<file path="src/rtl/pipe_ctrl_pkg.sv">
// Shared types and constants for the pipeline stall/flush controller.
package pipe_ctrl_pkg;

    typedef enum logic [2:0] {
        ST_RUN     = 3'd0,
        ST_STALL_I = 3'd1,
        ST_STALL_D = 3'd2,
        ST_DRAIN   = 3'd3,
        ST_HALTED  = 3'd4
    } pipe_state_e;

    localparam int   DRAIN_CYCLES_DEFAULT = 3;
    localparam int   DRAIN_CNT_W          = 8;
    localparam logic RST_ACTIVE           = 1'b0;

endpackage

</file>
<file path="src/rtl/pipe_hazard_detect.sv">
// Load-use hazard comparator; shared with the forwarding logic.
module pipe_hazard_detect (
    input  logic [3:0] IFIDSrcReg1,
    input  logic [3:0] IFIDSrcReg2,
    input  logic       IFIDUsesSrc2,
    input  logic [3:0] IDEXRegWrite,
    input  logic       IDEXMemRd,
    output logic       LoadUse
);

    logic match1;
    logic match2;

    assign match1  = (IDEXRegWrite == IFIDSrcReg1);
    assign match2  = IFIDUsesSrc2 && (IDEXRegWrite == IFIDSrcReg2);
    // R0 is hardwired, so a load into it never creates a dependency
    assign LoadUse = IDEXMemRd && (IDEXRegWrite != 4'd0) && (match1 || match2);

endmodule

</file>
<file path="src/rtl/pipeline_ctrl.sv">
// Central stall/flush/halt-drain controller for the 5-stage pipeline.
// Optional perf counters (StallCycles, FlushCount) under `PIPE_CTRL_PERF_EN.
//
//   state    | meaning
//   RUN      | normal flow; hazards, branches and halt evaluated
//   STALL_I  | instruction memory busy, front end frozen
//   STALL_D  | data memory busy, whole pipe frozen (returns to RUN or DRAIN)
//   DRAIN    | halt moving through EX/MEM/WB, drain counter running
//   HALTED   | pipeline drained, everything frozen until reset
module pipeline_ctrl
    import pipe_ctrl_pkg::*;
#(
    parameter int DRAIN_CYCLES = DRAIN_CYCLES_DEFAULT
) (
    input  logic       clk,
    input  logic       rst,
    input  logic [3:0] IFIDSrcReg1,
    input  logic [3:0] IFIDSrcReg2,
    input  logic       IFIDUsesSrc2,
    input  logic [3:0] IDEXRegWrite,
    input  logic       IDEXMemRd,
    input  logic       BranchTaken,
    input  logic       HltID,
    input  logic       IMemBusy,
    input  logic       DMemBusy,
    output logic       PCWriteEnable,
    output logic       IFIDWriteEnable,
    output logic       IDEXWriteEnable,
    output logic       EXMEMWriteEnable,
    output logic       MEMWBWriteEnable,
    output logic       IFIDNoop,
    output logic       IDEXNoop,
    output logic       EXMEMNoop,
    output logic       MEMWBNoop,
    output logic       Halted,
    output logic [2:0] State
`ifdef PIPE_CTRL_PERF_EN
    ,
    output logic [15:0] StallCycles,
    output logic [15:0] FlushCount
`endif
);

    pipe_state_e            state_q, state_d, mode;
    logic                   from_drain_q, from_drain_d;
    logic [DRAIN_CNT_W-1:0] cnt_q, cnt_d;
    logic                   load_use;
    logic                   in_rst;
    logic                   pc_we, ifid_we, idex_we, exmem_we, memwb_we;
    logic                   ifid_noop, idex_noop, exmem_noop, memwb_noop;
    logic                   halted;

    pipe_hazard_detect u_hazard (
        .IFIDSrcReg1  (IFIDSrcReg1),
        .IFIDSrcReg2  (IFIDSrcReg2),
        .IFIDUsesSrc2 (IFIDUsesSrc2),
        .IDEXRegWrite (IDEXRegWrite),
        .IDEXMemRd    (IDEXMemRd),
        .LoadUse      (load_use)
    );

    always_ff @(posedge clk) begin
        if (rst == RST_ACTIVE) begin
            state_q      <= ST_RUN;
            from_drain_q <= 1'b0;
            cnt_q        <= '0;
        end else begin
            state_q      <= state_d;
            from_drain_q <= from_drain_d;
            cnt_q        <= cnt_d;
        end
    end

    always_comb begin
        state_d      = state_q;
        from_drain_d = from_drain_q;
        cnt_d        = cnt_q;
        pc_we        = 1'b1;
        ifid_we      = 1'b1;
        idex_we      = 1'b1;
        exmem_we     = 1'b1;
        memwb_we     = 1'b1;
        ifid_noop    = 1'b0;
        idex_noop    = 1'b0;
        exmem_noop   = 1'b0;
        memwb_noop   = 1'b0;
        halted       = 1'b0;

        // A stall state whose cause has cleared behaves like the state it
        // came from, so a stall costs exactly as many cycles as the busy.
        mode = state_q;
        if (state_q == ST_STALL_I) mode = ST_RUN;
        if (state_q == ST_STALL_D) mode = from_drain_q ? ST_DRAIN : ST_RUN;

        case (mode)
            ST_HALTED: begin
                pc_we    = 1'b0;
                ifid_we  = 1'b0;
                idex_we  = 1'b0;
                exmem_we = 1'b0;
                memwb_we = 1'b0;
                halted   = 1'b1;
                state_d  = ST_HALTED;
            end
            ST_DRAIN: begin
                if (DMemBusy) begin
                    pc_we        = 1'b0;
                    ifid_we      = 1'b0;
                    idex_we      = 1'b0;
                    exmem_we     = 1'b0;
                    memwb_we     = 1'b0;
                    memwb_noop   = 1'b1;
                    state_d      = ST_STALL_D;
                    from_drain_d = 1'b1;
                end else begin
                    pc_we     = 1'b0;
                    ifid_noop = 1'b1;
                    idex_noop = 1'b1;
                    if (cnt_q <= DRAIN_CNT_W'(1)) begin
                        cnt_d   = '0;
                        state_d = ST_HALTED;
                    end else begin
                        cnt_d   = cnt_q - DRAIN_CNT_W'(1);
                        state_d = ST_DRAIN;
                    end
                end
            end
            default: begin
                if (DMemBusy) begin
                    pc_we        = 1'b0;
                    ifid_we      = 1'b0;
                    idex_we      = 1'b0;
                    exmem_we     = 1'b0;
                    memwb_we     = 1'b0;
                    memwb_noop   = 1'b1;
                    state_d      = ST_STALL_D;
                    from_drain_d = 1'b0;
                end else if (IMemBusy) begin
                    pc_we     = 1'b0;
                    ifid_we   = 1'b0;
                    idex_noop = 1'b1;
                    state_d   = ST_STALL_I;
                end else if (load_use) begin
                    pc_we     = 1'b0;
                    ifid_we   = 1'b0;
                    idex_noop = 1'b1;
                    state_d   = ST_RUN;
                end else if (BranchTaken) begin
                    ifid_noop = 1'b1;
                    state_d   = ST_RUN;
                end else if (HltID) begin
                    pc_we     = 1'b0;
                    ifid_noop = 1'b1;
                    cnt_d     = DRAIN_CNT_W'(DRAIN_CYCLES);
                    state_d   = ST_DRAIN;
                end else begin
                    state_d = ST_RUN;
                end
            end
        endcase
    end

    // During reset every register loads a bubble
    assign in_rst           = (rst == RST_ACTIVE);
    assign PCWriteEnable    = in_rst | pc_we;
    assign IFIDWriteEnable  = in_rst | ifid_we;
    assign IDEXWriteEnable  = in_rst | idex_we;
    assign EXMEMWriteEnable = in_rst | exmem_we;
    assign MEMWBWriteEnable = in_rst | memwb_we;
    assign IFIDNoop         = in_rst | ifid_noop;
    assign IDEXNoop         = in_rst | idex_noop;
    assign EXMEMNoop        = in_rst | exmem_noop;
    assign MEMWBNoop        = in_rst | memwb_noop;
    assign Halted           = !in_rst && halted;
    assign State            = in_rst ? ST_RUN : state_q;

`ifdef PIPE_CTRL_PERF_EN
    logic [15:0] stall_cnt_q, flush_cnt_q;
    logic        stall_cycle, flush;

    assign stall_cycle = !pc_we && (state_q == ST_RUN || state_q == ST_STALL_I ||
                                    state_q == ST_STALL_D);
    // An IF/ID flush with the PC still advancing only happens for a taken branch
    assign flush       = ifid_noop && pc_we;

    always_ff @(posedge clk) begin
        if (rst == RST_ACTIVE) begin
            stall_cnt_q <= '0;
            flush_cnt_q <= '0;
        end else begin
            if (stall_cycle && stall_cnt_q != 16'hFFFF) stall_cnt_q <= stall_cnt_q + 16'd1;
            if (flush && flush_cnt_q != 16'hFFFF)       flush_cnt_q <= flush_cnt_q + 16'd1;
        end
    end

    assign StallCycles = stall_cnt_q;
    assign FlushCount  = flush_cnt_q;
`endif

endmodule

</file>
<file path="config.mk">
export PLATFORM = asap7
export DESIGN_NAME = pipeline_ctrl
export DESIGN_NICKNAME = d
export VERILOG_FILES = /design/src/rtl/pipe_ctrl_pkg.sv /design/src/rtl/pipe_hazard_detect.sv /design/src/rtl/pipeline_ctrl.sv
export SDC_FILE = /design/constraint.sdc
export NUM_CORES = 1
export LEC_CHECK = 0
export ABC_AREA = 1
export BUFFER_PORTS_ARGS = -buffer_cell BUFx2_ASAP7_75t_R
export CAP_MARGIN = 20
export CORE_MARGIN = 1
export CORE_UTILIZATION = 25
export CORNER = TC
export CTS_CLUSTER_DIAMETER = 50
export DETAILED_ROUTE_END_ITERATION = 10
export PLACE_DENSITY = 0.52
export RECOVER_POWER = 50
export SLEW_MARGIN = 20
export SYNTH_ARGS = -nofsm -noshare
export SYNTH_HDL_FRONTEND = slang
export SYNTH_HIERARCHICAL = 1
export SYNTH_MINIMUM_KEEP_SIZE = 0
export SYNTH_SLANG_ARGS = --single-unit
</file>
<file path="constraint.sdc">
# times in ps, capacitances in fF
create_clock -name clk -period 410 [get_ports clk]
set_clock_uncertainty 10 [all_clocks]
set_input_delay 41 -clock clk [delete_from_list [all_inputs] [get_ports clk]]
set_output_delay 41 -clock clk [all_outputs]
set_load 0.5 [all_outputs]
</file>
==> run summary, run 1 <==
Status -> finished, final reports clean
Initial DRC Count -> 8
Area of the multi-input gates -> 10.8 sq um
Pin count of the biggest net entering global routing -> 14
Leakage -> 14.9 nW
Clock buffer count from CTS -> 3
Crit Path Max Fanout -> 5
Routed length per placed instance -> 1.26 microns
R2R Setup Slk -> 136 ps
Area delta synth->final -> 24.3%
Register bit total from synthesis -> 12
CP Class -> flip-flop to output port
Worst r2r src -> state_q[2]$_SDFF_PN0_
CP startpoint kind -> flip-flop
Top cell by count, worst path -> NAND2x1
Final Non-Filler Cells -> 218
H-tree depth -> 1
Post-synthesis sequential area ratio -> 22.5%
Die X -> 9.89 microns
# hold bufs at CTS -> 0
DRT M2 WL -> 106 microns
Final Hold Vio Count -> 0
IO Count -> 33
DRC Markers -> 0
GR Util All Layers -> 3.79%
Peak supply drop -> 0.000921 V
Initial Util -> 26.3%
Post-CTS setup buffer count -> 0
CP Data Arrival Time -> 290 ps
Avg Cell Area, Syn -> 0.120 sq um
Vias/cell -> 4.96
Die area -> 97.8 sq um
Pwr dens -> 4900 nW/um^2
Top FF cell, synth -> DFFHQNx1
DP HPWL -> 250 microns
Post-Syn Area -> 15.6 sq um
Clock slew at reported path FFs -> 24 ps
Via count -> 1082
Max incr delay on CP -> 73 ps
Gate Count Post-Synth -> 130
CTS resizes -> 0
Max clock buf depth -> 2
Skew-Pair Late Insertion Delay -> 41 ps
CTS root buf -> BUFx2
Antenna-violating nets left -> 0
TritonCTS clock tree -> built
Num rows -> 28
DR WL M3 -> 136 microns
Max-cap violations -> 0
Storage cell area -> 3.50 sq um
Crit-path slowest cell -> DFFHQNx1
Final #Nets -> 183
Fmax -> 2.93 GHz
RSZ-0062 raised after global routing -> no
Final worst path period need -> 341 ps
Post-synth net total -> 150
Hold WC Path Type -> input pin to flip-flop
1st-pass router iterations -> 2
Crit-path cells -> INVx1, NOR2x2, NAND2x1, INVx2, NOR2x1, NAND2x1, OAI21x1, BUFx2
Core Footprint -> 59.2 sq um
Netlist cell types -> 24
Crit path capture type -> output port
Data required, critical path -> 359 ps
Worst slew pin tran -> 156 ps
Crit. Startpoint -> state_q[2]$_SDFF_PN0_
Placed insts -> 214
Layout cell share with drive strength beyond 1 -> 33.3%
Die Ht -> 9.89 microns
Slew headroom -> 51.4%
Final worst path period share -> 83.2%
Ys async rst share -> 0%
Yosys warns -> 33
First-pass GRT wire length -> 485 microns
Drt total wl -> 274 microns
RePlAce Congestion -> 0.527
Setup_tns -> 0 ps
Fillers -> 311
Pins Over Slew Limit -> 0
Sink Count -> 12
# diodes -> 0
Final setup violation count -> 0
Grt total ovfl -> 0
DR WL M4 -> 16 microns
I/O Buffers -> 32
Vias in the first global route -> 1132
Hold Crit Start -> IMemBusy
==> critical path, delay by kind of cell (launching register included) <==
kind	cells	cell delay, ps
flip-flops	1	73
AO/OA/AOI/OAI	1	15
AND/OR/NAND/NOR	4	93
buffers and inverters	3	66
==> cells by family after synthesis <==
group | after synthesis | synth area share, %
simple gates | 55 | 35.2
compound gates | 32 | 23.9
buf+inv | 21 | 7.50
flops | 12 | 22.5
xor+xnor | 10 | 10.9
==> power breakdown <==
group          switching [mW]  internal, mW  total [mW]
logic                  0.0184        0.0142      0.0327
registers             0.00181        0.0362      0.0380
clock network          0.0121        0.0119      0.0241
total                  0.0323        0.0623      0.0947
==> worst paths after layout <==
check / end / depth (start not counted)
setup reg to reg: cnt_q[1]$_SDFFE_PN0P_ / 7
setup / recovery: IFIDNoop / 8
hold reg to reg: cnt_q[7]$_SDFFE_PN0P_ / 1
hold / removal: state_q[0]$_SDFF_PN0_ / 3
==> synth_stat cells, types with 2 or more instances <==
master,count,area (sq um)
NAND3x1,4,0.642
DFFHQNx1,12,3.50
AND2x2,4,0.350
NAND2x1,21,1.84
INVx2,2,0.117
AOI21x1,13,1.52
OAI21x1,14,1.63
BUFx2,3,0.219
INVx1,13,0.569
INVx3,2,0.146
XOR2x2,3,0.481
NOR2x2,5,0.729
XOR2x1,6,1.05
OA21x2,3,0.306
NOR2x1,16,1.40
==> cell type report <==
cell class / instances / area share, %
Timing Repair Buffer: 32 / 12.1
Tap cell: 56 / 8.45
Clock buffer: 4 / 1.73
Sequential cell: 12 / 18.1
Inverter: 17 / 3.92
Multi-Input combinational cell: 97 / 55.7
==> metrics by stage <==
stage                     total power, mW  area (sq um)  worst slack (ps)  utilization [%]  hold WS [ps]
after floorplan                    0.0648          15.6               159                -          39.5
after global placement             0.0727          19.2               124             32.4          48.5
after detailed placement           0.0730          19.2               119             32.4          48.9
after CTS                          0.0962          19.5              84.2             33.0          13.7
after global routing               0.0982          19.3              54.5             32.7          14.2
final                              0.0947          19.3              69.0             32.7          14.5
==> registers in the layout, indices dropped and copies added (netlist names) <==
| signal | count |
|---|---|
| cnt_q | 8 |
| state_q | 3 |
| from_drain_q | 1 |
==> placed cells by master (no fill, tap or decap), drive strengths merged <==
cell,count
XNOR2,1
BUF,36
OR2,2
XOR2,9
AND2,4
OA21,3
NAND3,4
NAND2,22
INV,17
DFFHQN,12
OR3,1
AO21,1
AND3,1
OAI21,14
AOI211,1
AOI21,13
NOR2,21
==> layer usage <==
| metal | GRT usage, % | part of all wire (%) | vias up |
|---|---|---|---|
| M3 | 7.84 | 50 | 45 |
| M2 | 7.45 | 39 | 558 |
| M1 | - | - | 461 |
| M7 | 0 | 0 | - |
| M6 | 0 | 0 | 0 |
| M4 | 1.32 | 5.8 | 18 |
| M5 | 1.85 | 5.1 | 0 |
Note: power is estimated with default switching activity, not from simulation.
==> run 2, diff against run 1 <==
--- a/config.mk
+++ b/config.mk
@@ -13,7 +13,7 @@
 export CORNER = TC
 export CTS_CLUSTER_DIAMETER = 50
 export DETAILED_ROUTE_END_ITERATION = 10
-export PLACE_DENSITY = 0.52
+export PLACE_DENSITY = 0.53
 export RECOVER_POWER = 50
 export SLEW_MARGIN = 20
 export SYNTH_ARGS = -nofsm -noshare
==> constraint.sdc (replaced) <==
# times in ps, capacitances in fF
create_clock -name clk -period 300 [get_ports clk]
set_clock_uncertainty 10 [all_clocks]
set_input_delay 30 -clock clk [delete_from_list [all_inputs] [get_ports clk]]
set_output_delay 30 -clock clk [all_outputs]
set_load 0.5 [all_outputs]
==> run summary, run 2 (synthesis results as in run 1) <==
Commonest non-fill, non-tap cell in the layout -> BUFx2
Sink Count -> 12 (unchanged)
Sw frac -> 35.3% (+1.1 points)
Clock buffer count from CTS -> 3 (unchanged)
Max clock buf depth -> 2 (unchanged)
Biggest regs -> cnt_q: 8 flops, state_q: 3 flops, from_drain_q: 1 flops
First-pass GRT wire length -> 488 microns (+0.62%)
Hold Crit Start -> IMemBusy
Pins Over Slew Limit -> 0 (unchanged)
Layout cell share with drive strength beyond 1 -> 39.1% (+5.7 points)
IO Count -> 33 (unchanged)
Leakage -> 16.1 nW (+8.4%)
Grt total ovfl -> 0 (unchanged)
Clock Power Share -> 20.7% (-4.7 points)
Cell-internal power -> 81.3 uW (+30%)
Pwr dens -> 6250 nW/um^2 (+28%)
Die Ht -> 9.89 microns (unchanged)
Pin count of the biggest net entering global routing -> 14 (unchanged)
Worst r2r src -> state_q[0]$_SDFF_PN0_
Psw -> 44.3 uW (+37%)
Max FFs per register -> 8 (unchanged)
Via count -> 1088 (+0.55%)
# hold bufs at CTS -> 0 (unchanged)
I/O Buffers -> 32 (unchanged)
Clock slew at reported path FFs -> 23 ps (about the same)
Routed length per placed instance -> 1.23 microns (-2.1%)
CP startpoint kind -> flip-flop
Initial Util -> 26.3% (unchanged)
FF-to-FF End -> cnt_q[1]$_SDFFE_PN0P_
Hold WC Path Type -> input pin to flip-flop
Final worst path period need -> 288 ps
Crit path capture type -> output port
Top reg by flops -> cnt_q
Fillers -> 326 (+4.8%)
Skew-Pair Late Insertion Delay -> 41 ps (about the same)
CP Class -> flip-flop to output port
Storage cell area -> 3.50 sq um (unchanged)
Crit Path Max Fanout -> 4 (-1)
# diodes -> 0 (unchanged)
RSZ-0062 raised after global routing -> no
CP Data Arrival Time -> 248 ps (-42 ps)
Die area -> 97.8 sq um (unchanged)
Vias in the first global route -> 1138 (+0.53%)
Final WS setup -> 11.6 ps (-57.4 ps)
Fmax -> 3.47 GHz
Setup_tns -> 0 ps (unchanged)
Max-cap violations -> 0 (unchanged)
1st-pass router iterations -> 5 (+3)
DRC Markers -> 0 (unchanged)
Commonest non-fill, non-tap cells in the layout -> BUFx2 (37), NAND2x1 (20), NOR2x1 (16), INVx1 (14), OAI21x1 (14)
Data required, critical path -> 260 ps (-99 ps)
Final setup violation count -> 0 (unchanged)
DP HPWL -> 240 microns (-3.8%)
Status -> finished, final reports clean
RePlAce Congestion -> 0.509 (-3.5%)
Hold Crit Depth -> 3 (unchanged)
R2R Setup Slk -> 39 ps (-97 ps)
Core Footprint -> 59.2 sq um (unchanged)
Num rows -> 28 (unchanged)
Die X -> 9.89 microns (unchanged)
Final #Nets -> 191 (+4.4%)
Initial DRC Count -> 13 (+5)
Peak supply drop -> 0.00101 V (+9.2%)
Area delta synth->final -> 29.2%
Slew headroom -> 50.8% (-0.63 points)
Flop pwr share -> 41.2% (+1.1 points)
TritonCTS clock tree -> built
Worst slew pin tran -> 158 ps (+2.01 ps)
H-tree depth -> 1 (unchanged)
Drt total wl -> 277 microns (+1.1%)
CTS root buf -> BUFx2
Final Hold Vio Count -> 0 (unchanged)
Final worst path period share -> 96.1%
Area of the multi-input gates -> 10.9 sq um (+1.6%)
Antenna-violating nets left -> 0 (unchanged)
GR Util All Layers -> 3.80% (+0.0070 points)
Reg2Reg Depth -> 8 (+1)
Dpl ws -> 18.8 ps (-100 ps)
Vias/cell -> 4.84 (-2.6%)
WHS Endpoint -> state_q[0]$_SDFF_PN0_
Combinational Power Share -> 38.1% (+3.6 points)
==> run 2: changes by cell type in the layout (fill, tap and decap cells not counted), moves of 2 or more <==
cell / delta
NAND2x1: -2
BUFx3: +6
INVx1: -2
NAND2x2: +2
BUFx2: +2
==> run 2: worst max path at each step <==
stage / from / end / slack, ps / cells after the start
after floorplan: IFIDSrcReg2[2] / cnt_q[1]$_SDFFE_PN0P_ / 60 / 9
after global placement: IDEXRegWrite[1] / cnt_q[1]$_SDFFE_PN0P_ / 22 / 12
after detailed placement: IDEXRegWrite[1] / cnt_q[0]$_SDFFE_PN0P_ / 19 / 12
after CTS: state_q[0]$_SDFF_PN0_ / PCWriteEnable / 0.06 / 7
after global routing: state_q[0]$_SDFF_PN0_ / PCWriteEnable / 1 / 7
final: state_q[2]$_SDFF_PN0_ / PCWriteEnable / 12 / 8
==> run 2: timing repair <==
action | in CTS | in global routing
resized for setup | 0 | 2
setup endpoints to repair | 3 | 3
setup buffers | 3 | 4
pin swaps | 1 | 2
==> run 2: worst max-delay path, stage by stage (launching register included) <==
cell and delay, ps:
DFFHQNx1 73, INVx2 16, NOR2x2 17, NAND2x2 13, INVx2 17, NOR2x2 17, NAND2x2 21, OAI21x1 11
BUFx2 22
==> run 2: layout make-up <==
| class | instances | share of cell area (%) |
|---|---|---|
| sequential | 12 | 17.4 |
| multi-input combinational | 97 | 54.5 |
| tap | 56 | 8.12 |
| clock buffer | 3 | 1.09 |
| inverter | 17 | 3.99 |
| timing repair buffer | 40 | 14.9 |
==> run 2: metrics by stage <==
stage	hold slack, ps	cells	area [sq um]	power (mW)	utilization (%)
6_report	3.30	225	20.1	0.126	34.0
5_1_grt	5.01	225	20.1	0.131	34.0
4_1_cts	2.29	221	19.8	0.126	33.4
3_5_place_dp	48.6	215	19.3	0.0998	32.6
3_3_place_gp	48.8	215	19.3	0.0998	32.6
2_1_floorplan	28.5	130	15.6	0.0886	-
==> run 2: layer usage <==
metal / wire length (microns) / vias to the layer above / global-route usage (%) / part of all wire [%]
M1: - / 479 / - / -
M2: 118 / 547 / 8.41 / 43
M3: 121 / 48 / 7.04 / 44
M4: 21 / 14 / 1.24 / 7.6
M5: 16 / 0 / 1.94 / 5.8
M6: 0 / 0 / 0 / 0
M7: 0 / - / 0 / 0
==> run 2: power groups by stage <==
stage / logic (mW) / clock network [mW] / registers (mW)
after floorplan: 0.0349 / 0 / 0.0537
after global placement: 0.0459 / 0 / 0.0540
after detailed placement: 0.0458 / 0 / 0.0539
after CTS: 0.0470 / 0.0269 / 0.0518
after global routing: 0.0506 / 0.0284 / 0.0519
final: 0.0478 / 0.0260 / 0.0518
==> run 3, diff against run 2 <==
--- a/config.mk
+++ b/config.mk
@@ -11,6 +11,7 @@
 export CORE_MARGIN = 1
 export CORE_UTILIZATION = 25
 export CORNER = TC
+export CTS_BUF_LIST = BUFx8_ASAP7_75t_R
 export CTS_CLUSTER_DIAMETER = 50
 export DETAILED_ROUTE_END_ITERATION = 10
 export PLACE_DENSITY = 0.53
==> run summary, run 3 (synthesis results as in run 1) <==
Crit-path cells -> INVx2, NOR2x2, NAND2x2, INVx2, NOR2x2, NAND2x1, OAI21x1, BUFx2
DR WL M4 -> 21 microns (unchanged)
Final setup violation count -> 0 (unchanged)
Routed length per placed instance -> 1.25 microns (+1.6%)
GR Util All Layers -> 3.80% (unchanged)
Max clock buf depth -> 2 (unchanged)
# diodes -> 0 (unchanged)
RePlAce Congestion -> 0.509 (unchanged)
WHS Endpoint -> state_q[0]$_SDFF_PN0_
CP Class -> flip-flop to output port
Hold WC Path Type -> input pin to flip-flop
Layout cell share with drive strength beyond 1 -> 37.7% (-1.3 points)
IO Count -> 33 (unchanged)
Max FFs per register -> 8 (unchanged)
I/O Buffers -> 32 (unchanged)
DR WL M3 -> 121 microns (unchanged)
Setup_tns -> 0 ps (unchanged)
Pins Over Slew Limit -> 0 (unchanged)
Worst r2r src -> state_q[2]$_SDFF_PN0_
Num rows -> 28 (unchanged)
Peak supply drop -> 0.00206 V (+110%)
Hold Crit Depth -> 3 (unchanged)
Die Ht -> 9.89 microns (unchanged)
Area of placed instances -> 19.3 sq um (unchanged)
CP startpoint kind -> flip-flop
Hold Crit Start -> IMemBusy
DP HPWL -> 240 microns (unchanged)
CP Data Arrival Time -> 246 ps (-2 ps)
Max-cap violations -> 0 (unchanged)
Area delta synth->final -> 29.8%
R2R Setup Slk -> 48 ps (+9 ps)
Vias in the first global route -> 1110 (-2.5%)
CTS root buf -> BUFx8
Final worst path period need -> 286 ps (-2.27 ps)
Data required, critical path -> 260 ps (about the same)
Sink Count -> 12 (unchanged)
H-tree depth -> 1 (unchanged)
Skew-Pair Late Insertion Delay -> 42 ps (+2 ps)
TritonCTS clock tree -> built
FF-to-FF End -> cnt_q[1]$_SDFFE_PN0P_
Biggest regs -> cnt_q: 8 flops, state_q: 3 flops, from_drain_q: 1 flops
Reg2Reg Depth -> 8 (unchanged)
1st-pass router iterations -> 5 (unchanged)
Fmax -> 3.49 GHz (+0.79%)
Pin count of the biggest net entering global routing -> 14 (unchanged)
DRC Markers -> 0 (unchanged)
Worst slew pin tran -> 156 ps (-1.27 ps)
Crit-path slowest cell -> DFFHQNx1
Clock slew at reported path FFs -> 12 ps (-11 ps)
Clock buffer count from CTS -> 3 (unchanged)
Vias/cell -> 4.87 (+0.80%)
Core Footprint -> 59.2 sq um (unchanged)
DRT M2 WL -> 119 microns (+0.85%)
Final Instance Area -> 20.2 sq um (+0.44%)
Antenna-violating nets left -> 0 (unchanged)
Grt total ovfl -> 0 (unchanged)
Max incr delay on CP -> 71 ps (-2 ps)
Drt total wl -> 279 microns (+0.72%)
Final #Nets -> 189 (-1.0%)
Die X -> 9.89 microns (unchanged)
Status -> finished, final reports clean
Crit Path Max Fanout -> 4 (unchanged)
Final Hold Vio Count -> 0 (unchanged)
RSZ-0062 raised after global routing -> no
Pwr dens -> 7430 nW/um^2 (+19%)
Final worst path period share -> 95.4% (-0.76 points)
Top reg by flops -> cnt_q
Commonest non-fill, non-tap cell in the layout -> BUFx2
Initial DRC Count -> 12 (-1)
Crit path capture type -> output port
Die area -> 97.8 sq um (unchanged)
Via count -> 1087 (-0.092%)
Commonest non-fill, non-tap cells in the layout -> BUFx2 (33), NAND2x1 (21), NOR2x1 (16), INVx1 (14), OAI21x1 (14)
First-pass GRT wire length -> 485 microns (-0.61%)
Slew headroom -> 51.2% (+0.40 points)
Leakage -> 16.4 nW (+1.6%)
Initial Util -> 26.3% (unchanged)
run 3: cell types whose count changed in the layout (fill, tap and decap cells not counted), sizes merged:
| cell | change |
|---|---|
| BUF | -2 |
run 3: layout make-up:
| type | count | area [sq um] |
|---|---|---|
| inverter | 17 | 0.802 |
| timing repair buffer | 38 | 2.84 |
| sequential | 12 | 3.50 |
| tap | 56 | 1.63 |
| multi-input combinational | 97 | 10.9 |
| clock buffer | 3 | 0.525 |
| fill | 316 | 39.0 |
run 3: worst max-delay path: cells and delay by family (launching register included):
family | cells | cell delay [ps]
compound gates | 1 | 13
buf+inv | 3 | 52
flops | 1 | 71
simple gates | 4 | 66
run 3: what timing repair did:
item | 4_1_cts | 5_1_grt
hold buffers | 0 | 0
pin swaps | 3 | 1
gates resized for setup | 0 | 1
setup buffers | 2 | 3
endpoints found under the setup margin | 3 | 3
run 3: routing by layer:
metal / vias to the layer above / track usage, % / share of wire [%]
M1: 475 / - / -
M2: 552 / 8.41 / 43
M3: 47 / 6.95 / 43
M4: 13 / 1.24 / 7.5
M5: 0 / 2.07 / 5.7
M6: 0 / 0 / 0
M7: - / 0 / 0
run 3: report_power, final:
part	switching, mW	total, mW	internal (mW)
logic	0.0263	0.0475	0.0212
registers	0.00208	0.0523	0.0502
clock network	0.0164	0.0503	0.0339
run 3: metrics by stage:
stage / util (%) / setup WS (ps) / cells / hold slack [ps] / total power [mW]
2_1_floorplan: - / 59.6 / 130 / 28.5 / 0.0886
3_3_place_gp: 32.6 / 22.0 / 215 / 48.8 / 0.0998
3_5_place_dp: 32.6 / 18.8 / 215 / 48.6 / 0.0998
4_1_cts: 33.7 / 1.68 / 220 / 4.36 / 0.151
5_1_grt: 34.1 / 3.00 / 223 / 7.14 / 0.156
6_report: 34.1 / 13.8 / 223 / 4.24 / 0.150
run 3: worst max-delay path by stage:
stage                                     start               endpoint  depth (start not counted)
after floorplan                  IFIDSrcReg2[2]  cnt_q[1]$_SDFFE_PN0P_                          9
after global placement          IDEXRegWrite[1]  cnt_q[1]$_SDFFE_PN0P_                         12
after detailed placement        IDEXRegWrite[1]  cnt_q[0]$_SDFFE_PN0P_                         12
after CTS                 state_q[1]$_SDFF_PN0_          PCWriteEnable                          6
after global routing      state_q[2]$_SDFF_PN0_          PCWriteEnable                          8
final                     state_q[2]$_SDFF_PN0_          PCWriteEnable                          8
